===== src/rtl/mips_ctrl_pkg.sv =====
`default_nettype none
// ============================================================================
// Module      : mips_ctrl_pkg
// Description : Shared constants, control-word struct and forwarding helper
//               for the MIPS pipeline control unit.
// Revision    : 1.0 - initial release
// ============================================================================
package mips_ctrl_pkg;

    localparam int REG_W = 5;

    localparam logic [5:0] OP_RTYPE = 6'h00;
    localparam logic [5:0] OP_ADDI  = 6'h08;
    localparam logic [5:0] OP_LW    = 6'h23;
    localparam logic [5:0] OP_SW    = 6'h2B;
    localparam logic [5:0] OP_BEQ   = 6'h04;

    localparam logic [5:0] FN_ADD = 6'h20;
    localparam logic [5:0] FN_SUB = 6'h22;
    localparam logic [5:0] FN_AND = 6'h24;
    localparam logic [5:0] FN_OR  = 6'h25;
    localparam logic [5:0] FN_SLT = 6'h2A;

    localparam logic [3:0] ALU_OP_AND = 4'b0000;
    localparam logic [3:0] ALU_OP_OR  = 4'b0001;
    localparam logic [3:0] ALU_OP_ADD = 4'b0010;
    localparam logic [3:0] ALU_OP_SUB = 4'b0110;
    localparam logic [3:0] ALU_OP_SLT = 4'b0111;

    localparam logic [1:0] FWD_REG   = 2'b00;
    localparam logic [1:0] FWD_EXMEM = 2'b10;
    localparam logic [1:0] FWD_MEMWB = 2'b01;

    typedef struct packed {
        logic       reg_dst;
        logic       alu_src;
        logic [3:0] alu_op;
        logic       branch;
        logic       mem_read;
        logic       mem_write;
        logic       reg_write;
        logic       mem_to_reg;
    } ctrl_t;

    // The younger producer (EX/MEM) always wins over MEM/WB.
    function automatic logic [1:0] fwd_sel(
        input logic [REG_W-1:0] src,
        input logic             exmem_we,
        input logic [REG_W-1:0] exmem_dest,
        input logic             memwb_we,
        input logic [REG_W-1:0] memwb_dest
    );
        if (exmem_we && (exmem_dest != '0) && (exmem_dest == src))
            return FWD_EXMEM;
        else if (memwb_we && (memwb_dest != '0) && (memwb_dest == src))
            return FWD_MEMWB;
        else
            return FWD_REG;
    endfunction

endpackage
`default_nettype wire


===== src/rtl/main_decoder.sv =====
`default_nettype none
// ============================================================================
// Module      : main_decoder
// Description : Combinational opcode/funct decode into the control word.
// Revision    : 1.0 - initial release
// ============================================================================
module main_decoder
    import mips_ctrl_pkg::*;
(
    input  logic [5:0] i_opcode,
    input  logic [5:0] i_funct,
    input  logic       i_nop,
    output ctrl_t      o_ctrl,
    output logic       o_illegal
);

    always_comb begin
        o_ctrl    = '0;
        o_illegal = 1'b0;
        case (i_opcode)
            OP_RTYPE: begin
                o_ctrl.reg_dst   = 1'b1;
                o_ctrl.reg_write = 1'b1;
                case (i_funct)
                    FN_ADD:  o_ctrl.alu_op = ALU_OP_ADD;
                    FN_SUB:  o_ctrl.alu_op = ALU_OP_SUB;
                    FN_AND:  o_ctrl.alu_op = ALU_OP_AND;
                    FN_OR:   o_ctrl.alu_op = ALU_OP_OR;
                    FN_SLT:  o_ctrl.alu_op = ALU_OP_SLT;
                    default: begin
                        // The all-zero word is the pipeline NOP, not an error.
                        o_ctrl    = '0;
                        o_illegal = !i_nop;
                    end
                endcase
            end
            OP_ADDI: begin
                o_ctrl.alu_src   = 1'b1;
                o_ctrl.reg_write = 1'b1;
                o_ctrl.alu_op    = ALU_OP_ADD;
            end
            OP_LW: begin
                o_ctrl.alu_src    = 1'b1;
                o_ctrl.mem_read   = 1'b1;
                o_ctrl.reg_write  = 1'b1;
                o_ctrl.mem_to_reg = 1'b1;
                o_ctrl.alu_op     = ALU_OP_ADD;
            end
            OP_SW: begin
                o_ctrl.alu_src   = 1'b1;
                o_ctrl.mem_write = 1'b1;
                o_ctrl.alu_op    = ALU_OP_ADD;
            end
            OP_BEQ: begin
                o_ctrl.branch = 1'b1;
                o_ctrl.alu_op = ALU_OP_SUB;
            end
            default: o_illegal = 1'b1;
        endcase
    end

endmodule
`default_nettype wire


===== src/rtl/pipeline_control_unit.sv =====
`default_nettype none
// ============================================================================
// Module      : pipeline_control_unit
// Description : Control pipeline (ID/EX, EX/MEM, MEM/WB), load-use stall,
//               branch flush and EX-stage forwarding selects.
// Revision    : 1.0 - initial release
// ============================================================================
module pipeline_control_unit
    import mips_ctrl_pkg::*;
#(
    parameter int INSTR_W    = 32,
    parameter int REG_ADDR_W = 5,
    parameter int ALU_OP_W   = 4
) (
    input  logic                  clk,
    input  logic                  rst,
    input  logic                  en,
    input  logic [INSTR_W-1:0]    id_instr,
    input  logic                  ex_zero,
    output logic [ALU_OP_W-1:0]   ex_alu_op,
    output logic                  ex_alu_src,
    output logic                  ex_reg_dst,
    output logic                  mem_mem_read,
    output logic                  mem_mem_write,
    output logic                  wb_reg_write,
    output logic                  wb_mem_to_reg,
    output logic [REG_ADDR_W-1:0] wb_rd,
    output logic                  pc_write,
    output logic                  ifid_write,
    output logic                  ifid_flush,
    output logic                  pc_src,
    output logic [1:0]            forward_a,
    output logic [1:0]            forward_b,
    output logic                  illegal_instr
);

    logic [5:0]            w_opcode;
    logic [5:0]            w_funct;
    logic [REG_ADDR_W-1:0] w_rs;
    logic [REG_ADDR_W-1:0] w_rt;
    logic [REG_ADDR_W-1:0] w_rd;
    logic                  w_nop;
    ctrl_t                 w_dec_ctrl;
    logic                  w_dec_illegal;
    logic [REG_ADDR_W-1:0] w_dest;
    logic                  w_stall;
    logic                  w_take;

    ctrl_t                 r_idex_ctrl;
    logic [REG_ADDR_W-1:0] r_idex_rs;
    logic [REG_ADDR_W-1:0] r_idex_rt;
    logic [REG_ADDR_W-1:0] r_idex_dest;
    logic                  r_exmem_mem_read;
    logic                  r_exmem_mem_write;
    logic                  r_exmem_reg_write;
    logic                  r_exmem_mem_to_reg;
    logic [REG_ADDR_W-1:0] r_exmem_dest;
    logic                  r_memwb_reg_write;
    logic                  r_memwb_mem_to_reg;
    logic [REG_ADDR_W-1:0] r_memwb_dest;
    logic                  r_illegal;

    assign w_opcode = id_instr[31:26];
    assign w_funct  = id_instr[5:0];
    assign w_rs     = id_instr[21 +: REG_ADDR_W];
    assign w_rt     = id_instr[16 +: REG_ADDR_W];
    assign w_rd     = id_instr[11 +: REG_ADDR_W];
    assign w_nop    = (id_instr == '0);

    main_decoder u_main_decoder (
        .i_opcode  (w_opcode),
        .i_funct   (w_funct),
        .i_nop     (w_nop),
        .o_ctrl    (w_dec_ctrl),
        .o_illegal (w_dec_illegal)
    );

    always_comb begin
        w_dest = '0;
        if (w_dec_ctrl.reg_write)
            w_dest = w_dec_ctrl.reg_dst ? w_rd : w_rt;
    end

    // Stall is conservative: any ID reader of the load target waits, even sw/beq.
    assign w_stall = r_idex_ctrl.mem_read && (r_idex_rt != '0) &&
                     ((r_idex_rt == w_rs) || (r_idex_rt == w_rt));
    assign w_take  = r_idex_ctrl.branch && ex_zero;

    always_comb begin
        pc_write   = en && (w_take || !w_stall);
        ifid_write = en && (w_take || !w_stall);
        ifid_flush = en && w_take;
        pc_src     = en && w_take;
    end

    always_ff @(posedge clk) begin
        if (rst) begin
            r_idex_ctrl        <= '0;
            r_idex_rs          <= '0;
            r_idex_rt          <= '0;
            r_idex_dest        <= '0;
            r_exmem_mem_read   <= 1'b0;
            r_exmem_mem_write  <= 1'b0;
            r_exmem_reg_write  <= 1'b0;
            r_exmem_mem_to_reg <= 1'b0;
            r_exmem_dest       <= '0;
            r_memwb_reg_write  <= 1'b0;
            r_memwb_mem_to_reg <= 1'b0;
            r_memwb_dest       <= '0;
            r_illegal          <= 1'b0;
        end else if (en) begin
            if (w_stall || w_take || w_dec_illegal) begin
                r_idex_ctrl <= '0;
                r_idex_rs   <= '0;
                r_idex_rt   <= '0;
                r_idex_dest <= '0;
            end else begin
                r_idex_ctrl <= w_dec_ctrl;
                r_idex_rs   <= w_rs;
                r_idex_rt   <= w_rt;
                r_idex_dest <= w_dest;
            end
            r_exmem_mem_read   <= r_idex_ctrl.mem_read;
            r_exmem_mem_write  <= r_idex_ctrl.mem_write;
            r_exmem_reg_write  <= r_idex_ctrl.reg_write;
            r_exmem_mem_to_reg <= r_idex_ctrl.mem_to_reg;
            r_exmem_dest       <= r_idex_dest;
            r_memwb_reg_write  <= r_exmem_reg_write;
            r_memwb_mem_to_reg <= r_exmem_mem_to_reg;
            r_memwb_dest       <= r_exmem_dest;
            // Only flag the opcode once, when it actually leaves ID.
            r_illegal          <= w_dec_illegal && !w_stall && !w_take;
        end
    end

    assign forward_a = fwd_sel(r_idex_rs, r_exmem_reg_write, r_exmem_dest,
                               r_memwb_reg_write, r_memwb_dest);
    assign forward_b = fwd_sel(r_idex_rt, r_exmem_reg_write, r_exmem_dest,
                               r_memwb_reg_write, r_memwb_dest);

    assign ex_alu_op     = ALU_OP_W'(r_idex_ctrl.alu_op);
    assign ex_alu_src    = r_idex_ctrl.alu_src;
    assign ex_reg_dst    = r_idex_ctrl.reg_dst;
    assign mem_mem_read  = r_exmem_mem_read;
    assign mem_mem_write = r_exmem_mem_write;
    assign wb_reg_write  = r_memwb_reg_write;
    assign wb_mem_to_reg = r_memwb_mem_to_reg;
    assign wb_rd         = r_memwb_dest;
    assign illegal_instr = r_illegal;

endmodule
`default_nettype wire


===== config.mk =====
export PLATFORM = ihp-sg13g2
export DESIGN_NAME = pipeline_control_unit
export DESIGN_NICKNAME = d
export VERILOG_FILES = /design/src/rtl/mips_ctrl_pkg.sv /design/src/rtl/main_decoder.sv /design/src/rtl/pipeline_control_unit.sv
export SDC_FILE = /design/constraint.sdc
export NUM_CORES = 1
export LEC_CHECK = 0
export ABC_AREA = 0
export BUFFER_PORTS_ARGS = -buffer_cell sg13g2_buf_2
export CORE_MARGIN = 25
export CORE_UTILIZATION = 33
export CTS_CLUSTER_DIAMETER = 50
export DETAILED_ROUTE_END_ITERATION = 10
export HOLD_SLACK_MARGIN = 0.02
export MAX_ROUTING_LAYER = Metal4
export PLACE_DENSITY = 0.5
export SLEW_MARGIN = 20
export SYNTH_ARGS = -nofsm -noshare
export SYNTH_HDL_FRONTEND = slang
export SYNTH_SLANG_ARGS = --single-unit

===== constraint.sdc =====
create_clock -name clk -period 1.3 [get_ports clk]
set_input_delay 0.13 -clock clk [delete_from_list [all_inputs] [get_ports clk]]
set_output_delay 0.13 -clock clk [all_outputs]
set_load 0.01 [all_outputs]

### Yosys cells after proc, flatten, opt, wreduce, memory -nomap -nowiden

Cells that the tools add are included.

| storage, ports and cells | value |
|---|---|
| word-level logic and storage cells | 87 |
| register bits | 43 |
| output and inout bits | 24 |
| input bits | 36 |

| cells by class | value |
|---|---|
| reduce and logical (&&, ||, !) cells | 29 |
| mux-type cells | 23 |
| equality and inequality tests | 15 |

Operators with widths:

| cell | number |
|---|---|
| == test 6 bit, second input constant | 7 |
| logical NOT 32 bit | 1 |
| == test 5 bit | 6 |
| two-way mux 5 bit | 5 |
| nonzero test 5 bit | 3 |
| case mux 1 bit (2 select lines) | 7 |
| logical AND 1 bit | 13 |
| case mux 3 bit (4 select lines) | 1 |
| two-way mux 11 bit | 1 |
| case mux 3 bit (3 select lines) | 1 |
| two-way mux 2 bit | 4 |
| == test 6 x 3 -> 1 bit, second input constant | 1 |
| == test 6 x 4 -> 1 bit, second input constant | 1 |
| logical NOT 6 bit | 1 |
| OR reduction 5 bit | 1 |
| logical OR 1 bit | 4 |
| two-way mux 1 bit | 4 |
| OR reduction 4 bit | 1 |
| logical NOT 1 bit | 3 |
| OR reduction 3 bit | 1 |
| OR reduction 2 bit | 1 |

### Logic depth before layout (Yosys ltp)

Gate-level depths: netlist of run 1.

| logic depth | value |
|---|---|
| depth after elaboration | 7 |
| depth in mapped cells | 8 |
| depth with buffers taken out | 5 |

### Hierarchy

From an unflattened synthesis of run 1, not the netlist that was laid out.

| unflattened totals | value |
|---|---|
| cells, all modules | 311 |
| area, all modules | 4911.5 µm² |

By module, submodules not included:

| module | cells an instance | instances | area each (µm²) | sequential area each (µm²) |
|---|---|---|---|---|
| pipeline_control_unit | 272 | 1 | 4545.1 | 2106.5 |
| main_decoder | 39 | 1 | 366.5 | 0.0 |

### Worst setup path after synthesis of run 1

No wires, ideal clock.

| timing path | value |
|---|---|
| path kind | reg-to-reg |
| start | reg r_idex_rt[4] |
| end | reg r_idex_rs[0] |
| library setup time | 0.127 ns |
| required time | 1.173 ns |
| path buffers | 3 |
| setup slack | 0.241 ns |
| cell stages (with the launch flop) | 8 |
| arrival time | 0.933 ns |
| period minus slack after synthesis | 1.059 ns |
| cell sequence | dfrbpq_1 > buf_8 > or4_1 > o21ai_1 > o21ai_1 > buf_4 > buf_16 > o21ai_1 |

| on the way | value |
|---|---|
| word-level cells in the longest chain between the ends | 6 |
| elaborated cells on any way between the ends | 9 |
| classes of those cells | eq/ne (2); mux (1); reduce/logical (6) |

Ends and longest elaborated chain:

| element | line | RTL |
|---|---|---|
| start: declaration | pipeline_control_unit.sv:51 | `logic [REG_ADDR_W-1:0] r_idex_rt;` |
| start signal: assignment | pipeline_control_unit.sv:120 | `r_idex_rt <= w_rt;` |
| == test 5 bit / nonzero test 5 bit (equally long branches) | pipeline_control_unit.sv:86, pipeline_control_unit.sv:85 |  |
| logical OR 1 bit / logical AND 1 bit (equally long branches) | pipeline_control_unit.sv:86, pipeline_control_unit.sv:85 |  |
| logical AND 1 bit * | pipeline_control_unit.sv:85 | `assign w_stall = r_idex_ctrl.mem_read && (r_idex_rt != '0) &&` |
| logical OR 1 bit * (2 in series) | pipeline_control_unit.sv:112 | `if (w_stall \|\| w_take \|\| w_dec_illegal) begin` |
| two-way mux 5 bit * | pipeline_control_unit.sv:112 |  |
| end signal: assignment | pipeline_control_unit.sv:119 | `r_idex_rs <= w_rs;` |
| end: declaration | pipeline_control_unit.sv:50 | `logic [REG_ADDR_W-1:0] r_idex_rs;` |

Mark *: on every way between the ends. The rest lies on a longest branch, timed or not.
A chain may end at the register's enable or synchronous reset.

### Worst setup path after layout of run 1

| timing path | value |
|---|---|
| start | reg r_exmem_dest[4] |
| end | out forward_b[0] |

| on the way | value |
|---|---|
| word-level cells in the longest chain between the ends | 4 |
| elaborated cells on any way between the ends | 5 |
| classes of those cells | eq/ne (1); mux (1); reduce/logical (3) |

Ends and longest elaborated chain:

| element | line | RTL |
|---|---|---|
| start: declaration | pipeline_control_unit.sv:57 | `logic [REG_ADDR_W-1:0] r_exmem_dest;` |
| start signal: assignment | pipeline_control_unit.sv:127 | `r_exmem_dest <= r_idex_dest;` |
| nonzero test 5 bit | mips_ctrl_pkg.sv:53 | `if (exmem_we && (exmem_dest != '0) && (exmem_dest == src))` |
| logical AND 1 bit | mips_ctrl_pkg.sv:53 |  |
| logical AND 1 bit * | mips_ctrl_pkg.sv:53 |  |
| two-way mux 2 bit * | mips_ctrl_pkg.sv:53 |  |
| end: declaration | pipeline_control_unit.sv:33 | `output logic [1:0] forward_b,` |

Marked as above.

==> impl_summary.md, run 1 <==
Status
The flow ran to the end, and the final reports show no timing, DRC or antenna violations.

Setup path
The worst register-to-register path has a depth of 7. The worst register-to-register path begins at r_idex_rt[1]. The worst register-to-register path ends at ex_alu_op[0]. The slack of the worst reg-to-reg path is 0.10 ns.

For the worst setup path, the data arrival time is 1.11 ns. The critical path required time is 1.17 ns. Traced cell by cell, the critical path runs through or4_1 -> o21ai_1 -> nor4_2 -> nor4_2 -> buf_2. The critical path's largest stage delay is 0.20 ns. The worst setup path is captured at an output port. The worst setup path is launched from a flop. The critical path's slowest cell is sg13g2_or4_1. The number of buffer and inverter stages on the critical path is 1. On the critical path the largest part of the delay comes from simple AND/OR/NAND/NOR gates. The most common cell type on the critical path is sg13g2_nor4_2. Of all nets on the critical path, the largest fanout is 2. The type of the worst setup path is flop to output port.

GRT
The number of antenna violations at the first check in global routing is 0. The first global-routing pass estimated 16,600 µm of wire. After global routing the overflow that remains totals 0. Entering global routing, the biggest net connects 9 pins.

The via count of the first global-routing pass is 2,488. The overall fraction of global-route tracks in use is 7.42%.

Layout
The number of diodes added for antenna fixing is 0. Leaving out fill and tap cells, the most frequent cell in the layout is sg13g2_buf_2. The fraction of layout instances using a drive strength above 1 is 24.7%. The non-filler instance count after layout is 425. The filler cell count in the final layout is 852. The net count of the finished layout is 463.

The library cells used most frequently in the layout, excluding fill and tap cells, are 63 x sg13g2_buf_2, 53 x sg13g2_nand2_1, 40 x sg13g2_tiehi, 40 x sg13g2_buf_1, 31 x sg13g2_o21ai_1. The growth of design area from synthesis to finish is 27.1%.

Clocking
The clock reaches the later pin of the worst-skew pair after 0.23 ns. The cell chosen for the clock root is sg13g2_buf_4. TritonCTS built the clock tree. The clock passes through at most 2 buffers. The CTS clock-pin slew for the worst setup and hold paths is 0.04 ns. The maximum level of the CTS H-tree is 3. Clock tree synthesis found a total of 40 sinks.

Clock tree synthesis inserted a total of 9 buffers.

Timing
The max-slew headroom at the worst pin is 86.1%. The number of max-fanout violations in the final report came to 0. The total setup violations reported at the end of the flow is 0. The share of the cycle needed by the critical path after routing is 95.3%. The worst slack on hold paths is 0.101 ns. The hold violation total from the final report is 0. Setup repair after global routing could not meet its margin everywhere. The shortest clock period the worst path allows after layout is 1.24 ns. The worst clock skew on the final layout is 0.00608 ns. The number of pins with negative max-slew slack in the final report is 0. For the pin with the worst max-slew slack, the measured transition is 0.350 ns. Static timing analysis puts the maximum clock frequency at 0.807 GHz.

Synth
The average instance in the mapped netlist occupies 15.6 µm². The synthesized netlist contains 35 unique library cells. The post-synthesis instance area is 0.00449 mm². Sorting the synthesized cells by area gives the leading types as sg13g2_dfrbpq_1 44%, sg13g2_nand2_1 8.6%, sg13g2_xor2_1 7.8%. The synthesized design spends more area on one cell type than any other, namely sg13g2_dfrbpq_1. Summed over its instances, the top area cell type makes up 43.6% of the synthesized netlist area.

The commonest register cell after synthesis is sg13g2_dfrbpq_1. For this run, the register share of the synthesized area comes to 43.6%. The synthesis-stage register bit count is 40.

After technology mapping, the gate count stands at 288. The number of warnings issued by yosys is 1.

Floorplanning
The floorplan step set the die height to 167 µm. The die width is 167 µm. The floorplan step defined a core boundary enclosing 0.0132 mm². The placement row count is 30. The overall die area is 0.0278 mm². The number of tap cells added at floorplan is 0.

60 I/O pins were placed. The initial utilization of the core area, before any placement, comes to 34.1%.

Route
The vias after detailed routing is 2,373. The final layout contains routed wiring with a total length of 10,900 µm. Using the TritonRoute via totals, the vias-per-cell ratio works out to 5.58. The DRC violation count after routing is 0.

The number of DRC markers in iteration 0 is 120. The pre-antenna-repair detailed-routing pass consisted of 4 iterations. Dividing the detail-routed wire length by the instance count gives 25.7 µm. The detail route stage leaves a number of antenna-violating nets equal to 0.

Min path
The worst hold path begins at id_instr[23]. The min-delay analysis places its worst path in the category input port to flop. The worst hold path was traced through 3 stages. The path with the worst hold slack has its endpoint at r_idex_rs[2].

Place
The post-DP HPWL is 8460 µm. At the end of routability-driven placement, the weighted congestion stood at 0.654. Input and output buffers added on the ports amount to 58. In this run, placement finished with an instance count of 388.

Pwr
The largest voltage drop on the vdd net is 0.00791 V. Summed over all cells, the static leakage comes to 483 nW. Dividing total power by cell area gives a power density of 419 mW/mm².

Power comes to 0.00239 W.

Job
Max-cap violations in this run came to 0.
## area by class of cell
class / instances / area (µm²) / share of cell area, %
Tie cell: 41 / 298 / 5.21
Clock buffer: 9 / 131 / 2.29
Multi-Input combinational cell: 223 / 2310 / 40.5
Inverter: 3 / 16.3 / 0.286
Timing Repair Buffer: 109 / 969 / 17.0
Sequential cell: 40 / 1990 / 34.8
## synth_stat cells (all sizes together) (3+ instances only)
library cell and number:
nand2 55, o21ai 31, a21o 6, xnor2 6, nand3 10, nor4 11, buf 20, and2 8
nor2 11, nor3 5, xor2 24, inv 3, or4 5, nand3b 3, nand2b 11, a221oi 6
a21oi 18, a22oi 3, and3 3, dfrbpq 40
## metrics by stage
stage	instance area [µm²]	util (%)	TNS [ns]	setup WS, ns
floorplan	4780	-	0	0.241
global placement	5230	39.7	0	0.0925
detailed placement	5230	39.7	0	0.0201
CTS	5490	41.7	0	0.000755
global route	5710	43.3	-0.0888	-0.0290
finish	5710	43.3	0	0.0614
## power breakdown
group          total, W  internal [W]  switching, W
Sequential      0.00168       0.00167    0.00000483
Combinational  0.000178     0.0000709      0.000107
Clock          0.000538      0.000254      0.000284
## worst max-delay path by stage
stage	from	endpoint	slack [ns]	cells past startpoint
after global placement	r_idex_rt[1]	ex_alu_src	0.09	6
after CTS	r_exmem_dest[4]	forward_a[0]	0.0008	5
after floorplan	r_idex_rt[4]	r_idex_rs[0]	0.24	7
after detailed placement	r_idex_rt[1]	ex_alu_op[0]	0.02	6
final	r_exmem_dest[4]	forward_b[0]	0.06	5
after global routing	r_idex_rt[1]	ifid_write	-0.03	6
## repair_timing
item,4_1_cts,5_1_grt
gates resized for setup,19,15
hold buffers,0,1
gates cloned,0,0
endpoints found under the hold margin,0,1
pin swaps,7,14
endpoints found under the setup margin,5,21
setup buffers,8,19
## layer usage
layer   global-route usage (%)  vias to the layer above  wire [µm]
Metal1                       -                     1263          -
Metal2                    13.4                     1066       5710
Metal5                       -                        -          0
Metal3                    8.53                       44       4980
Metal4                       0                        0        236
## tightest hold or removal path, cell delays in order
cell and delay [ns]:
sg13g2_buf_2 0.07, sg13g2_nand2b_1 0.04, sg13g2_o21ai_1 0.05
## logic make-up (layout without fill, tap and decap cells)
kind of cell,Yosys count,after routing,share of synthesized area (%)
AND/OR/NAND/NOR,128,128,25.9
multiplexers,1,1,0.404
flip-flops,40,40,43.6
AO/OA/AOI/OAI,64,64,14.3
buffers and inverters,23,121,5.82
other,2,41,0.323
XOR/XNOR,30,30,9.69
(Power assumes the default switching activity.)
==> inputs of run 2 (changes only) <==
--- a/config.mk
+++ b/config.mk
@@ -10,10 +10,11 @@
 export CORE_MARGIN = 25
 export CORE_UTILIZATION = 33
 export CTS_CLUSTER_DIAMETER = 50
+export CTS_CLUSTER_SIZE = 8
 export DETAILED_ROUTE_END_ITERATION = 10
 export HOLD_SLACK_MARGIN = 0.02
 export MAX_ROUTING_LAYER = Metal4
-export PLACE_DENSITY = 0.5
+export PLACE_DENSITY_LB_ADDON = 0.2
 export SLEW_MARGIN = 20
 export SYNTH_ARGS = -nofsm -noshare
 export SYNTH_HDL_FRONTEND = slang
==> run 2 against run 1 <==
Against the previous run: die area unchanged; setup slack got worse by 0.051 ns; register-to-register slack got worse by 0.03 ns; largest power group unchanged; clock-buffer cell count unchanged; via count shrank 1.6%; first-iteration DRC count is 22% lower; worst hold slack got worse by 0.037 ns; clock power about the same; critical endpoint unchanged; final area decreased by 0.41%; critical path type unchanged; utilization down 0.18 points; flip-flop and latch count unchanged.
==> impl_summary.md, run 2 (synthesis gave the netlist of run 1 again) <==
Place
The final weighted congestion of routability-driven global placement is 0.655. The cell area after placement is 0.00525 mm². The post-DP HPWL is 8360 µm. The setup slack at placement is 0.00463 ns. Input and output buffers added on the ports amount to 58. Including well taps, the total number of placed cells is 389.

Pwr
After layout, the design draws a total of 0.00239 W. The clock network is responsible for 22.4% of the overall power. The power per unit of standard cell area is 420 mW/mm². The fraction of power consumed by combinational cells is 7.4%. In this run switching power makes up 16.4% of total power. The switching power total is 0.000391 W.

IR analysis of the VDD net gives a maximum drop of 0.0190 V. The internal portion of the total power is 0.00200 W. Summed over all cells, the static leakage comes to 483 nW. Registers are responsible for 70.2% of the overall power.

Clocking
The number of clock sinks is 40. TritonCTS built the clock tree. The deepest clock path buffer count is 2. The number of hold buffers added after CTS was 0.

In this run the clock root is driven by a sg13g2_buf_4. The maximum level of the CTS H-tree is 3. The later pin in the worst-skew pair is clocked with a latency of 0.23 ns. After clock tree synthesis, the clock-pin slew on the worst setup and hold paths is 0.04 ns.

The total clock buffers created by CTS is 9.

Layout
From synthesis to final layout, the design area changed by 26.6%. The finished layout holds 423 standard cells, fillers aside. For this run, the post-layout net count is 461.

The most frequent standard cell in the layout excluding fill and tap cells is sg13g2_buf_2. The library cells used most frequently in the layout, excluding fill and tap cells, are 68 x sg13g2_buf_2, 53 x sg13g2_nand2_1, 40 x sg13g2_tiehi. The final non-filler cell area is 0.00569 mm². The number of diodes added for antenna fixing is 0.

The fraction of layout instances using a drive strength above 1 is 25.5%.

Setup path
Traced cell by cell, the critical path runs through buf_8 -> xor2_1 -> or4_1 -> nor4_2 -> buf_2. At the worst endpoint, the required time is 1.17 ns. The critical path's slowest cell is sg13g2_or4_1. The maximum net fanout on the critical path is 5. STA classifies the critical path endpoint as an output port.

The critical path's largest stage delay is 0.25 ns. The data arrival at the endpoint of the critical path is 1.16 ns. The startpoint class of the critical path is a flop.

The critical path in this run is classified as flop to output port.

Route
Across all layers, the routed design uses 2,336 vias. The final antenna-violating net count is 0. The routed wire length is 10,700 µm. The DRC violation count after routing is 0. The number of optimization iterations in the first detailed-route pass is 4. Using the TritonRoute via totals, the vias-per-cell ratio works out to 5.52.

In this run, the number of DRC markers left after iteration 0 of detailed routing was 94. Dividing the detail-routed wire length by the instance count gives 25.4 µm.

Job
Max-cap violations in this run came to 0.

Floorplanning
Row generation in the floorplan step produced 30 rows. The core box area is 0.0132 mm². The die is 167 µm wide. The initial utilization of the core area, before any placement, comes to 34.1%.

The number of tap cells added at floorplan is 0. The vertical die dimension is 167 µm. The overall die area is 0.0278 mm². The I/O pin total is 60.

Timing
The number of max-fanout violations in the final report came to 0. The worst clock skew on the final layout is 0.00585 ns. The number of pins with negative max-slew slack in the final report is 0. The total setup violations reported at the end of the flow is 0. For this run, the top clock speed supported by timing is 0.775 GHz. The worst pin sits at a relative slew slack of 89.5%.

The shortest clock period the worst path allows after layout is 1.29 ns. The post-layout worst setup margin is 0.0104 ns. The slew of the pin with the lowest slew margin is 0.263 ns.

The share of the cycle needed by the critical path after routing is 99.2%. The worst slack on hold paths is 0.0635 ns. The hold violation total from the final report is 0. Setup repair after global routing could not meet its margin everywhere.

Min path
The class of the tightest hold or removal check is input port to flop.

GRT
The total congestion overflow is 0. Global routing used 7.42% of the available tracks across all layers. The maximum number of pins on one net before global-route repair is 9. The via count of the first global-routing pass is 2,534. The first global-routing pass estimated 16,900 µm of wire. The number of antenna violations at the first check in global routing is 0.

Status
The run finished with clean final reports.
==> run 2: cell count changes in the layout (fill, tap and decap cells not counted), sizes merged <==
cell,before,now
buf,117,116
dlygate4sd3,1,0
==> run 2: timing repair <==
item | 4_1_cts | 5_1_grt
setup buffers | 8 | 17
pin swaps | 7 | 22
resized for setup | 24 | 6
endpoints found under the setup margin | 5 | 18
==> run 2: power by group through the flow <==
stage | Combinational, W | Sequential, W | Clock [W]
after floorplan | 0.0000910 | 0.00170 | 0
after global placement | 0.000167 | 0.00170 | 0
after detailed placement | 0.000169 | 0.00170 | 0
after CTS | 0.000173 | 0.00168 | 0.000557
after global routing | 0.000200 | 0.00167 | 0.000611
final | 0.000176 | 0.00168 | 0.000535
==> run 2: through the flow <==
stage	setup TNS, ns	utilization, %
3_5_place_dp	0	39.9
2_1_floorplan	0	-
5_1_grt	-0.368	43.2
6_report	0	43.2
3_3_place_gp	0	39.9
4_1_cts	0	42.1
==> run 2: worst max-delay path: cells and delay by family, from the launching register on <==
family / cells / cell delay [ns]
flops: 1 / 0.23
xor+xnor: 1 / 0.10
simple gates: 2 / 0.40
buf+inv: 2 / 0.21
==> run 2: worst paths after layout <==
check / from / end / slack [ns] / cells after the start
worst max-delay path: r_idex_rt[2] / forward_b[0] / 0.01 / 5
worst min-delay path: rst / wb_mem_to_reg / 0.06 / 2
worst max register to register: r_idex_rt[1] / r_idex_rt[1] / 0.07 / 9
worst min register to register: ex_alu_op[2] / ex_alu_op[2] / 0.29 / 2
==> run 2: final cells by class <==
class                      instances  area (µm²)
fill                             865        7490
multi-input combinational        223        2310
sequential                        40        1980
timing repair buffer             107         947
tie                               41         298
clock buffer                       9         131
inverter                           3        16.3
==> run 2: metal layers <==
metal | GRT usage, % | vias to the layer above | wire length (µm)
Metal5 | - | - | 0
Metal4 | 0 | 0 | 120
Metal3 | 8.73 | 20 | 4860
Metal2 | 13.2 | 1063 | 5760
Metal1 | - | 1253 | -
==> inputs of run 3 (changes only) <==
--- a/config.mk
+++ b/config.mk
@@ -5,7 +5,7 @@
 export SDC_FILE = /design/constraint.sdc
 export NUM_CORES = 1
 export LEC_CHECK = 0
-export ABC_AREA = 0
+export ABC_AREA = 1
 export BUFFER_PORTS_ARGS = -buffer_cell sg13g2_buf_2
 export CORE_MARGIN = 25
 export CORE_UTILIZATION = 33
@@ -14,7 +14,8 @@
 export DETAILED_ROUTE_END_ITERATION = 10
 export HOLD_SLACK_MARGIN = 0.02
 export MAX_ROUTING_LAYER = Metal4
-export PLACE_DENSITY_LB_ADDON = 0.2
+export PLACE_DENSITY = 0.56
+export SETUP_SLACK_MARGIN = 0.02
 export SLEW_MARGIN = 20
 export SYNTH_ARGS = -nofsm -noshare
 export SYNTH_HDL_FRONTEND = slang
==> run 3 against run 2 <==
Against the previous run: the run now ends with setup timing unresolved; wire length shrank 5.9%; first-iteration DRC count up 7.4%; sequential power grew 2%; clock skew decreased by 0.0034 ns; register-to-register slack worse by 0.06 ns; combinational power increased by 46%; worst hold slack improved by 0.018 ns; maximum frequency decreased by 1.5%; global-route usage fell by 0.53 points; setup slack worse by 0.020 ns; critical path type unchanged; clock power grew 1%; power up 5.5%.
==> impl_summary.md, run 3 <==
Setup path
The critical path required time is 1.17 ns. The most common cell type on the critical path is sg13g2_nand2_2. STA classifies the critical path startpoint as a flop. The number of buffer and inverter stages on the critical path is 2. The cell type group with the largest total delay on the critical path is simple AND/OR/NAND/NOR gates. The worst flop-to-flop path startpoint is r_idex_rt[3].

On the worst path, the slowest cell contributes a delay of 0.21 ns. The endpoint of the lowest-slack register-to-register path is r_idex_dest[1]. Along the worst path, the maximum fanout reaches 4. Setup slack on the worst reg-to-reg path comes out at 0.01 ns. By startpoint and endpoint, the worst setup path is classified as flop to output port.

The type of element capturing the critical path is an output port. The critical path's slowest cell is sg13g2_dfrbpq_2. Walking the worst path, the cells encountered are xnor2_1 -> nand2_1 -> nor2_2 -> nand2_2 -> nand2_2 -> nand2_2 -> buf_1 -> a21o_1 -> buf_2. The data arrival at the endpoint of the critical path is 1.18 ns. The cell count of the worst reg-to-reg path is 10.

Route
The detailed-routing wirelength on Metal2 is 5650 µm. The detailed router finished its first iteration with 101 violations. In the detailed route, the total length drawn on Metal4 is 10 µm. The DRC violation count after routing is 0.

The highest signal layer in the routed design is Metal4. The pre-antenna-repair detailed-routing pass consisted of 4 iterations. The final antenna-violating net count is 0.

The average wire length per cell after detail routing is 23.8 µm. The vias after detailed routing is 2,168. Detailed routing placed a total of 4450 µm of wire on Metal3.

The routed design has 10,100 µm of wire. The vias per cell is 5.11.

Layout
Counting the fill cells in the layout gives 846. The number of diodes added for antenna fixing is 0. The most frequent standard cell in the layout excluding fill and tap cells is sg13g2_buf_2. Once layout is complete, the utilization of the core stands at 43.1%. After the last flow step, the layout net total stands at 462. The growth of design area from synthesis to finish is 27.5%. The post-route netlist has 29.5% of its cells at a drive strength greater than 1. The top cell types in the final layout, fill and taps aside, are 62 x sg13g2_buf_2, 40 x sg13g2_tiehi, 35 x sg13g2_nand2_1.

Place
At the end of routability-driven placement, the weighted congestion stood at 0.645. After legalization and detailed placement, the total HPWL measured 8230 µm. The count of buffers inserted at the top-level ports is 58.

Min path
The worst hold path begins at en. The end point of the worst hold path is illegal_instr. The class of the tightest hold or removal check is input port to flop. The instance count along the most critical hold path is 2.

GRT
The maximum number of pins on one net before global-route repair is 9. The total congestion overflow is 0. The overall fraction of global-route tracks in use is 6.89%.

The number of antenna violations at the first check in global routing is 0. The via count of the first global-routing pass came to 2,385. The global-route wire length before repair is 15,700 µm.

Synth
After synthesis, the netlist uses 29 different library cells. After synthesis, flip-flops and latches occupy 44.4% of the total area. By instance count, the leading cell after synthesis is sg13g2_nand2_1. The synthesized design devotes to its leading area cell type 44.4% of total area.

The post-synthesis area per instance is 14.7 µm². The commonest cells after synthesis are 44 x sg13g2_nand2_1, 40 x sg13g2_dfrbpq_1, 32 x sg13g2_nor2_1, 30 x sg13g2_a21oi_1, 23 x sg13g2_o21ai_1. Of all cell types, the one taking the most synthesized area is sg13g2_dfrbpq_1. The synthesized instance count is 301. The post-synthesis instance area is 0.00442 mm². After synthesis, the cell types taking the most area are sg13g2_dfrbpq_1 44%, sg13g2_nand2_1 7.2%, sg13g2_xnor2_1 6.2%. The number of warnings issued by yosys is 1.

The synthesis-stage register bit count is 40. For this run, the leading register cell type out of synthesis is sg13g2_dfrbpq_1.

Clocking
The maximum level of the CTS H-tree is 3. The cell chosen for the clock root is sg13g2_buf_4. The clock insertion delay at the later pin of the skew report is 0.23 ns. The number of clock sinks is 40. The total clock buffers created by CTS is 9.

In this run, post-CTS hold repair placed 0 buffers. The CTS tree is built. The deepest clock path buffer count is 2. Clock-pin slew was measured on the worst setup and hold paths at 0.04 ns.

Floorplanning
The I/O pin total is 60. The effective utilization at floorplan is 33.8%. The core box area is 0.0131 mm². The flow inserted 0 tap cells. The floorplan has 30 rows. From bottom edge to top edge, the die measures 166 µm. The overall die area is 0.0275 mm². Measured along the x axis, the die boundary spans 166 µm.

Timing
Static timing analysis puts the maximum clock frequency at 0.764 GHz. The hold violation total from the final report is 0. The total setup violations reported at the end of the flow is 2.

The summed negative setup slack over all endpoints is -0.0173 ns. The max-slew headroom at the worst pin is 93.1%. The number of max-fanout violations in the final report came to 0. The post-layout worst setup margin is -0.00924 ns.

The shortest clock period the worst path allows after layout is 1.31 ns. The slew of the pin with the lowest slew margin is 0.173 ns. The share of the cycle needed by the critical path after routing is 101%.

The number of pins with negative max-slew slack in the final report is 0. Between clock sinks in the finished design, the worst skew comes to 0.00246 ns. Setup repair after global routing could not meet its margin everywhere.

Status
The run finished, with violations left. The final reports fail on setup timing.

Pwr
Across the VDD grid, the largest voltage drop is 0.00686 V. The power per unit of standard cell area is 447 mW/mm². The leakage power summed over all cells is 485 nW.

Job
Across the run, the number of max-cap violations was 0.
[run 3: routing by layer]
metal | up-vias | GRT usage [%]
Metal1 | 1227 | -
Metal2 | 936 | 12.5
Metal3 | 5 | 7.89
Metal4 | 0 | 0
Metal5 | - | -
[run 3: stage by stage]
stage / hold WS, ns / instances / worst slack, ns / cell area (µm²) / power [W]
finish: 0.0818 / 424 / -0.00924 / 5630 / 0.00252
global route: 0.0728 / 424 / -0.0988 / 5630 / 0.00261
CTS: 0.0697 / 422 / -0.0106 / 5470 / 0.00252
detailed placement: 0.295 / 409 / -0.0610 / 5270 / 0.00198
global placement: 0.294 / 408 / -0.0649 / 5260 / 0.00198
floorplan: 0.253 / 340 / 0.197 / 4700 / 0.00187
[run 3: cells by family after synthesis]
| family | count (synthesis) | synth area share, % |
|---|---|---|
| AOI/OAI and AO/OA | 66 | 14.1 |
| other | 2 | 0.329 |
| xor gates and xnor gates | 30 | 9.86 |
| and+or+nand+nor | 121 | 22.7 |
| buffers and inverters | 40 | 7.81 |
| DFF | 40 | 44.4 |
| muxes | 2 | 0.822 |
[run 3: worst max path at each step]
stage,end,from,depth (start not counted),slack (ns)
global route,ifid_write,r_idex_rt[3],9,-0.1
detailed placement,r_idex_rs[3],r_idex_rt[4],10,-0.06
global placement,r_idex_rs[3],r_idex_rt[3],11,-0.06
floorplan,r_idex_dest[3],r_idex_rt[2],10,0.20
finish,pc_write,r_idex_rt[0],9,-0.009
CTS,ifid_write,r_idex_rt[4],9,-0.01
[run 3: power breakdown]
group / switching (W) / total, W / internal (W)
Clock: 0.000287 / 0.000541 / 0.000254
Sequential: 0.0000232 / 0.00172 / 0.00170
Combinational: 0.000142 / 0.000257 / 0.000116
[run 3: timing repair]
action | in CTS | in global routing
setup endpoints to repair | 25 | 30
setup buffers | 4 | 2
pin swaps | 7 | 17
gates resized for setup | 10 | 29
[run 3: area by class of cell]
type	count	area, µm²	share of cell area [%]
multi-input cells	219	2200	39.1
flip-flops and latches	40	1970	35.1
repair buffers	94	900	16.0
tie cells	41	298	5.29
clock buffers	9	131	2.32
inverters	21	127	2.26
[run 3: worst register-to-register path: cells and delay by family (launching register included)]
kind                   cells  stage delay (ns)
buffers and inverters      3             0.31
AO/OA/AOI/OAI              2             0.17
flip-flops                 1             0.22
AND/OR/NAND/NOR            5             0.47
